### src/rtl/rd_cfg_sequencer.sv
// Read-configuration sequencer.
// Queues read requests, issues them one at a time to a data manager, tracks the
// returning valid beats and enforces a minimum idle gap between issues.
module rd_cfg_sequencer #(
   parameter int unsigned QDEPTH  = 4,   // read-request queue depth
   parameter int unsigned TIMEOUT = 32,  // max quiet cycles in a transaction (1..63)
   parameter int unsigned MIN_GAP = 2    // idle cycles enforced between issues
) (
   input  logic       clk_i,
   input  logic       reset_n_i,
   input  logic       en_i,
   input  logic       rd_req_i,
   input  logic [2:0] pre_amble_sett_i,
   input  logic [1:0] bl_i,
   input  logic       post_amble_sett_i,
   input  logic       read_crc_enable_i,
   input  logic       phy_crc_mode_i,
   input  logic       dm_rddata_valid_i,
   output logic [2:0] dm_pre_amble_o,
   output logic [1:0] dm_bl_o,
   output logic       dm_post_amble_o,
   output logic       dm_crc_en_o,
   output logic       dm_crc_mode_o,
   output logic       dm_rddata_en_o,
   output logic       busy_o,
   output logic       q_full_o,
   output logic       req_drop_o,
   output logic       done_o,
   output logic       timeout_o,
   output logic       unexp_o
);

   localparam int unsigned PtrW = (QDEPTH > 1) ? $clog2(QDEPTH) : 1;
   localparam int unsigned CntW = $clog2(QDEPTH + 1);
   localparam int unsigned GapW = (MIN_GAP > 1) ? $clog2(MIN_GAP) : 1;

   typedef enum logic [2:0] {
      StIdle,
      StIssue,
      StWait,
      StBurst,
      StGap
   } state_e;

   // With no gap configured a finished transaction goes straight back to idle.
   localparam state_e StAfterEnd = (MIN_GAP == 0) ? StIdle : StGap;

   // Queue storage: entry layout {pre[2:0], bl[1:0], post, crc_en, crc_mode}
   logic [7:0]      mem_q [QDEPTH];
   logic [PtrW-1:0] wr_ptr_q, wr_ptr_d;
   logic [PtrW-1:0] rd_ptr_q, rd_ptr_d;
   logic [CntW-1:0] count_q, count_d;
   logic            q_empty, q_full;
   logic            push, pop;
   logic            drop_q, drop_d;

   // Transaction tracking
   state_e          state_q, state_d;
   logic [7:0]      cfg_q, cfg_d;
   logic [4:0]      beat_cnt_q, beat_cnt_d;
   logic [4:0]      exp_beats;
   logic [5:0]      idle_cnt_q, idle_cnt_d;
   logic [GapW-1:0] gap_cnt_q, gap_cnt_d;
   logic            done, tmo, unexp;

   // Queue occupancy, accept/drop decision and pointer advance
   always_comb begin
      q_empty  = (count_q == '0);
      q_full   = (count_q == CntW'(QDEPTH));
      // A full queue still accepts when the head leaves in the same cycle.
      push     = rd_req_i && (!q_full || pop);
      drop_d   = rd_req_i && !push;
      wr_ptr_d = wr_ptr_q;
      rd_ptr_d = rd_ptr_q;
      count_d  = count_q;
      if (push) begin
         wr_ptr_d = (wr_ptr_q == PtrW'(QDEPTH - 1)) ? '0 : wr_ptr_q + PtrW'(1);
      end
      if (pop) begin
         rd_ptr_d = (rd_ptr_q == PtrW'(QDEPTH - 1)) ? '0 : rd_ptr_q + PtrW'(1);
      end
      if (push && !pop) begin
         count_d = count_q + CntW'(1);
      end else if (!push && pop) begin
         count_d = count_q - CntW'(1);
      end
   end

   // Beats expected for the active transaction, decoded from the held config
   always_comb begin
      unique case (cfg_q[4:3])
         2'b00:   exp_beats = 5'd8;
         2'b01:   exp_beats = 5'd16;
         2'b10:   exp_beats = 5'd4;
         default: exp_beats = 5'd8;
      endcase
      exp_beats = exp_beats + {4'd0, cfg_q[1]};
   end

   // Sequencer next-state, counters and event pulses
   always_comb begin
      state_d    = state_q;
      cfg_d      = cfg_q;
      beat_cnt_d = beat_cnt_q;
      idle_cnt_d = idle_cnt_q;
      gap_cnt_d  = gap_cnt_q;
      pop        = 1'b0;
      done       = 1'b0;
      tmo        = 1'b0;
      unexp      = 1'b0;
      unique case (state_q)
         StIdle: begin
            unexp = dm_rddata_valid_i;
            if (en_i && !q_empty) begin
               // Head is loaded now so the config is stable while the enable is high.
               state_d = StIssue;
               cfg_d   = mem_q[rd_ptr_q];
            end
         end
         StIssue: begin
            pop        = 1'b1;
            beat_cnt_d = '0;
            idle_cnt_d = '0;
            state_d    = StWait;
         end
         StWait, StBurst: begin
            if (dm_rddata_valid_i) begin
               idle_cnt_d = '0;
               beat_cnt_d = beat_cnt_q + 5'd1;
               if (beat_cnt_d == exp_beats) begin
                  done      = 1'b1;
                  gap_cnt_d = '0;
                  state_d   = StAfterEnd;
               end else begin
                  state_d = StBurst;
               end
            end else begin
               idle_cnt_d = idle_cnt_q + 6'd1;
               if (idle_cnt_q == 6'(TIMEOUT - 1)) begin
                  tmo       = 1'b1;
                  gap_cnt_d = '0;
                  state_d   = StAfterEnd;
               end
            end
         end
         StGap: begin
            unexp = dm_rddata_valid_i;
            if (gap_cnt_q == GapW'(MIN_GAP - 1)) begin
               state_d = StIdle;
            end else begin
               gap_cnt_d = gap_cnt_q + GapW'(1);
            end
         end
         default: state_d = StIdle;
      endcase
   end

   // Queue storage write; contents need no reset since the pointers define validity
   always_ff @(posedge clk_i) begin
      if (push) begin
         mem_q[wr_ptr_q] <= {pre_amble_sett_i, bl_i, post_amble_sett_i,
                             read_crc_enable_i, phy_crc_mode_i};
      end
   end

   // State and control registers with synchronous active-low reset
   always_ff @(posedge clk_i) begin
      if (!reset_n_i) begin
         state_q    <= StIdle;
         wr_ptr_q   <= '0;
         rd_ptr_q   <= '0;
         count_q    <= '0;
         drop_q     <= 1'b0;
         cfg_q      <= '0;
         beat_cnt_q <= '0;
         idle_cnt_q <= '0;
         gap_cnt_q  <= '0;
      end else begin
         state_q    <= state_d;
         wr_ptr_q   <= wr_ptr_d;
         rd_ptr_q   <= rd_ptr_d;
         count_q    <= count_d;
         drop_q     <= drop_d;
         cfg_q      <= cfg_d;
         beat_cnt_q <= beat_cnt_d;
         idle_cnt_q <= idle_cnt_d;
         gap_cnt_q  <= gap_cnt_d;
      end
   end

   // Outputs; same-cycle event pulses are masked while reset is asserted so an
   // aborted burst never reports completion or timeout.
   always_comb begin
      dm_pre_amble_o  = cfg_q[7:5];
      dm_bl_o         = cfg_q[4:3];
      dm_post_amble_o = cfg_q[2];
      dm_crc_en_o     = cfg_q[1];
      dm_crc_mode_o   = cfg_q[0];
      dm_rddata_en_o  = (state_q == StIssue);
      busy_o          = (state_q == StIssue) || (state_q == StWait) || (state_q == StBurst);
      q_full_o        = q_full;
      req_drop_o      = drop_q;
      done_o          = done && reset_n_i;
      timeout_o       = tmo && reset_n_i;
      unexp_o         = unexp && reset_n_i;
   end

endmodule

### config.mk
export PLATFORM = ihp-sg13g2
export DESIGN_NAME = rd_cfg_sequencer
export DESIGN_NICKNAME = d
export VERILOG_FILES = /design/src/rtl/rd_cfg_sequencer.sv
export SDC_FILE = /design/constraint.sdc
export NUM_CORES = 1
export LEC_CHECK = 0
export BUFFER_PORTS_ARGS = -buffer_cell sg13g2_buf_1
export CORE_MARGIN = 22
export CORE_UTILIZATION = 63
export DETAILED_ROUTE_END_ITERATION = 6
export PLACE_DENSITY = 0.92
export SYNTH_ARGS = -nofsm -noshare
export SYNTH_HDL_FRONTEND = slang
export SYNTH_SLANG_ARGS = --single-unit
### constraint.sdc
create_clock -name clk_i -period 2.7 [get_ports clk_i]
set_input_delay 0.27 -clock clk_i [delete_from_list [all_inputs] [get_ports clk_i]]
set_output_delay 0.27 -clock clk_i [all_outputs]
set_load 0.005 [all_outputs]
==> flow_summary.json <==
{
  "crit_required_ps": 2430,
  "drv_fanout": 1,
  "pin_count": 28,
  "synth_top_area_frac": 0.5388,
  "routabilityCongestion": 0.4867,
  "drc": 0,
  "drv_slew": 0,
  "syn_inst": 287,
  "setup_viol": 0,
  "clk_path_buf_depth": 2,
  "period_share": 0.6762,
  "regToRegSetupSlack_ps": 1200,
  "ant_nets": 0,
  "finalNetCount": 407,
  "grt_max_degree": 17,
  "dieArea_sq_um": 19420,
  "numCtsBuffers": 17,
  "drt_iter0_markers": 158,
  "firstDrtPassIters": 4,
  "cts_resized": 0,
  "syn_to_final_growth_pct": 17.77,
  "drt-total-wl_microns": 9691,
  "power_density_nw_per_um2": 467.8,
  "cts.sinks": 63,
  "die_x_microns": 139.4,
  "fin_util": 0.7511,
  "rsz0062_at_grt": "false",
  "grt_pass1_vias": 2403,
  "worst_clock_skew_ps": 5.679,
  "antenna_found_initial": 0,
  "diodes": 0,
  "seq_area_frac_synth": 0.5388,
  "fp.coreArea_sq_um": 8981,
  "netlist_area_sq_um": 5728,
  "power.leakage_nw": 180.5,
  "finalHoldViolations": 0,
  "ys_seq_elements": 63,
  "crit_slowest_cell": "nor4_1",
  "ctsHoldBuffers": 0,
  "dp_hpwl_microns": 7256,
  "routed_via_density": 6.025,
  "cp_num_buf_inv": 2,
  "cts-root-buf": "buf_4",
  "path_cells": "buf_1 -> nand3_1 -> nor4_1 -> nor4_2 -> a221oi_1 -> and2_1 -> buf_1",
  "vdd_drop_max_mv": 4.478,
  "crit_path_frequent_cell": "buf_1",
  "path_clk_slew_ps": 30,
  "htree_levels": 4,
  "crit_fanout": 8,
  "critPathTopFamily": "simple AND/OR/NAND/NOR gates",
  "core.rowCount": 25,
  "cp-end-kind": "output port",
  "tap_cells": 0,
  "fill_cells": 369,
  "cts_tree": "done",
  "clk_latency_ps": 330,
  "grt_pass1_wl_microns": 15400,
  "cpPeakStageDelay_ps": 220,
  "via_count": 2368,
  "fmax_mhz": 547.8,
  "synth_warnings": 1,
  "worstHoldPathType": "input port to flip-flop",
  "setup-tns-final_ps": 0,
  "synth_cell_types": 35,
  "drv_cap": 0,
  "synth.avg_cell_area_sq_um": 19.96,
  "outcome": "finished with violations",
  "cp.arrival_ps": 1560,
  "cts_setup_buffers": 0,
  "tightest_slew_ps": 500.3,
  "avgRoutedWirePerCell_microns": 24.66,
  "start_util": 0.6378,
  "violations": "fanout limit",
  "die_y_microns": 139.4,
  "synthFlopType": "dfrbpq_1",
  "synth_area_leader_cell": "dfrbpq_1",
  "grt.overflow.total": 0,
  "io_buffers": 27,
  "synth_area_leaders": "dfrbpq_1 (54%), mux2_1 (10%), mux4_1 (5.3%)",
  "grt_usage": 0.07204,
  "worstSetupPathType": "flip-flop to output port",
  "fin_crit_ps": 1826,
  "start_kind": "flip-flop",
  "slew_headroom": 0.8005,
  "drive_gt1_frac": 0.06616
}
## synthesized netlist by cell type, types with 3 or more instances
| cell | number |
|---|---|
| nor2_1 | 25 |
| a21oi_1 | 20 |
| and2_1 | 6 |
| a22oi_1 | 4 |
| and3_1 | 4 |
| nor4_1 | 8 |
| buf_1 | 7 |
| nand2_1 | 19 |
| inv_1 | 8 |
| nand2b_1 | 7 |
| or3_1 | 4 |
| mux2_1 | 33 |
| nor3_1 | 7 |
| nand3_1 | 7 |
| a221oi_1 | 4 |
| nand3b_1 | 3 |
| dfrbpq_1 | 63 |
| o21ai_1 | 19 |
| xor2_1 | 4 |
| xnor2_1 | 6 |
| mux4_1 | 8 |
## area by class of cell
class,instances,area [sq um],share of cell area
multi-input combinational,202,2471,0.3663
clock inverter,1,5.443,0.0008069
timing repair buffer,37,268.5,0.03981
clock buffer,17,391.9,0.05810
tie,63,457.2,0.06778
inverter,10,65.32,0.009683
sequential,63,3086,0.4575
## per-layer routing
layer   up-vias  global-route usage  wire, microns
Metal5        -                   0              0
Metal4        0            0.001452            530
Metal3       75              0.1004           3799
Metal2     1054              0.1992           5360
Metal1     1239                   -              -
## worst register-to-register path, stage delays in order, from the launching register on
cell and delay, ps:
dfrbpq_1 220, nor2b_2 160, nand2_2 110, a21oi_1 180
nand3_1 470, mux2_1 230
## stage by stage
step	worst slack [ps]	hold WS, ps	total power [mW]	cell area, sq um	instances
global placement	1279	296.4	2.431	6349	375
global route	733.7	158.5	3.282	6746	393
floorplan	1506	277.1	2.287	6178	349
finish	874.4	173.8	3.155	6746	393
detailed placement	1215	302.0	2.471	6349	375
CTS	868.0	163.9	3.169	6746	393
## cells in the final DEF (no fill, tap or decap), drive strengths merged
cell type	instances
mux2	33
inv	11
nand3b	3
nor2b	3
nor2	25
nor3	9
nand2	20
nand2b	7
nor4	9
o21ai	19
and3	5
tiehi	63
a221oi	4
xnor2	6
buf	54
dfrbpq	63
xor2	4
a21o	2
or2	2
or3	4
nand3	7
and2	6
a21oi	20
mux4	8
a22oi	4
nand4	2
## power by group
part,internal [mW],switching [mW]
logic,0.357,0.301
registers,1.68,0.126
clock network,0.446,0.246
## path summary, 6_finish.rpt
path                            cells after the start          end           startpoint
worst min register to register                      2     cfg_q[7]             cfg_q[7]
worst max-delay path                                7       done_o        beat_cnt_q[1]
worst min-delay path                                2  mem_q[3][5]  pre_amble_sett_i[0]
worst max register to register                      5  mem_q[3][3]           state_q[0]
## registers in the layout (all words and copies together) (netlist names), 2 cells and up
register,flops
beat_cnt_q,5
cfg_q,8
mem_q,32
wr_ptr_q,2
count_q,3
rd_ptr_q,2
idle_cnt_q,6
state_q,3
## logic make-up (layout without fill, tap and decap cells)
| family | Yosys count | count (layout) | share of synthesized area |
|---|---|---|---|
| muxes | 41 | 41 | 0.1577 |
| AOI/OAI and AO/OA | 49 | 49 | 0.08392 |
| other | 1 | 63 | 0.001267 |
| buffers and inverters | 21 | 65 | 0.02851 |
| xor gates and xnor gates | 10 | 10 | 0.02534 |
| and+or+nand+nor | 102 | 102 | 0.1644 |
| DFF | 63 | 63 | 0.5388 |
Power figures use the tool's default switching activity.
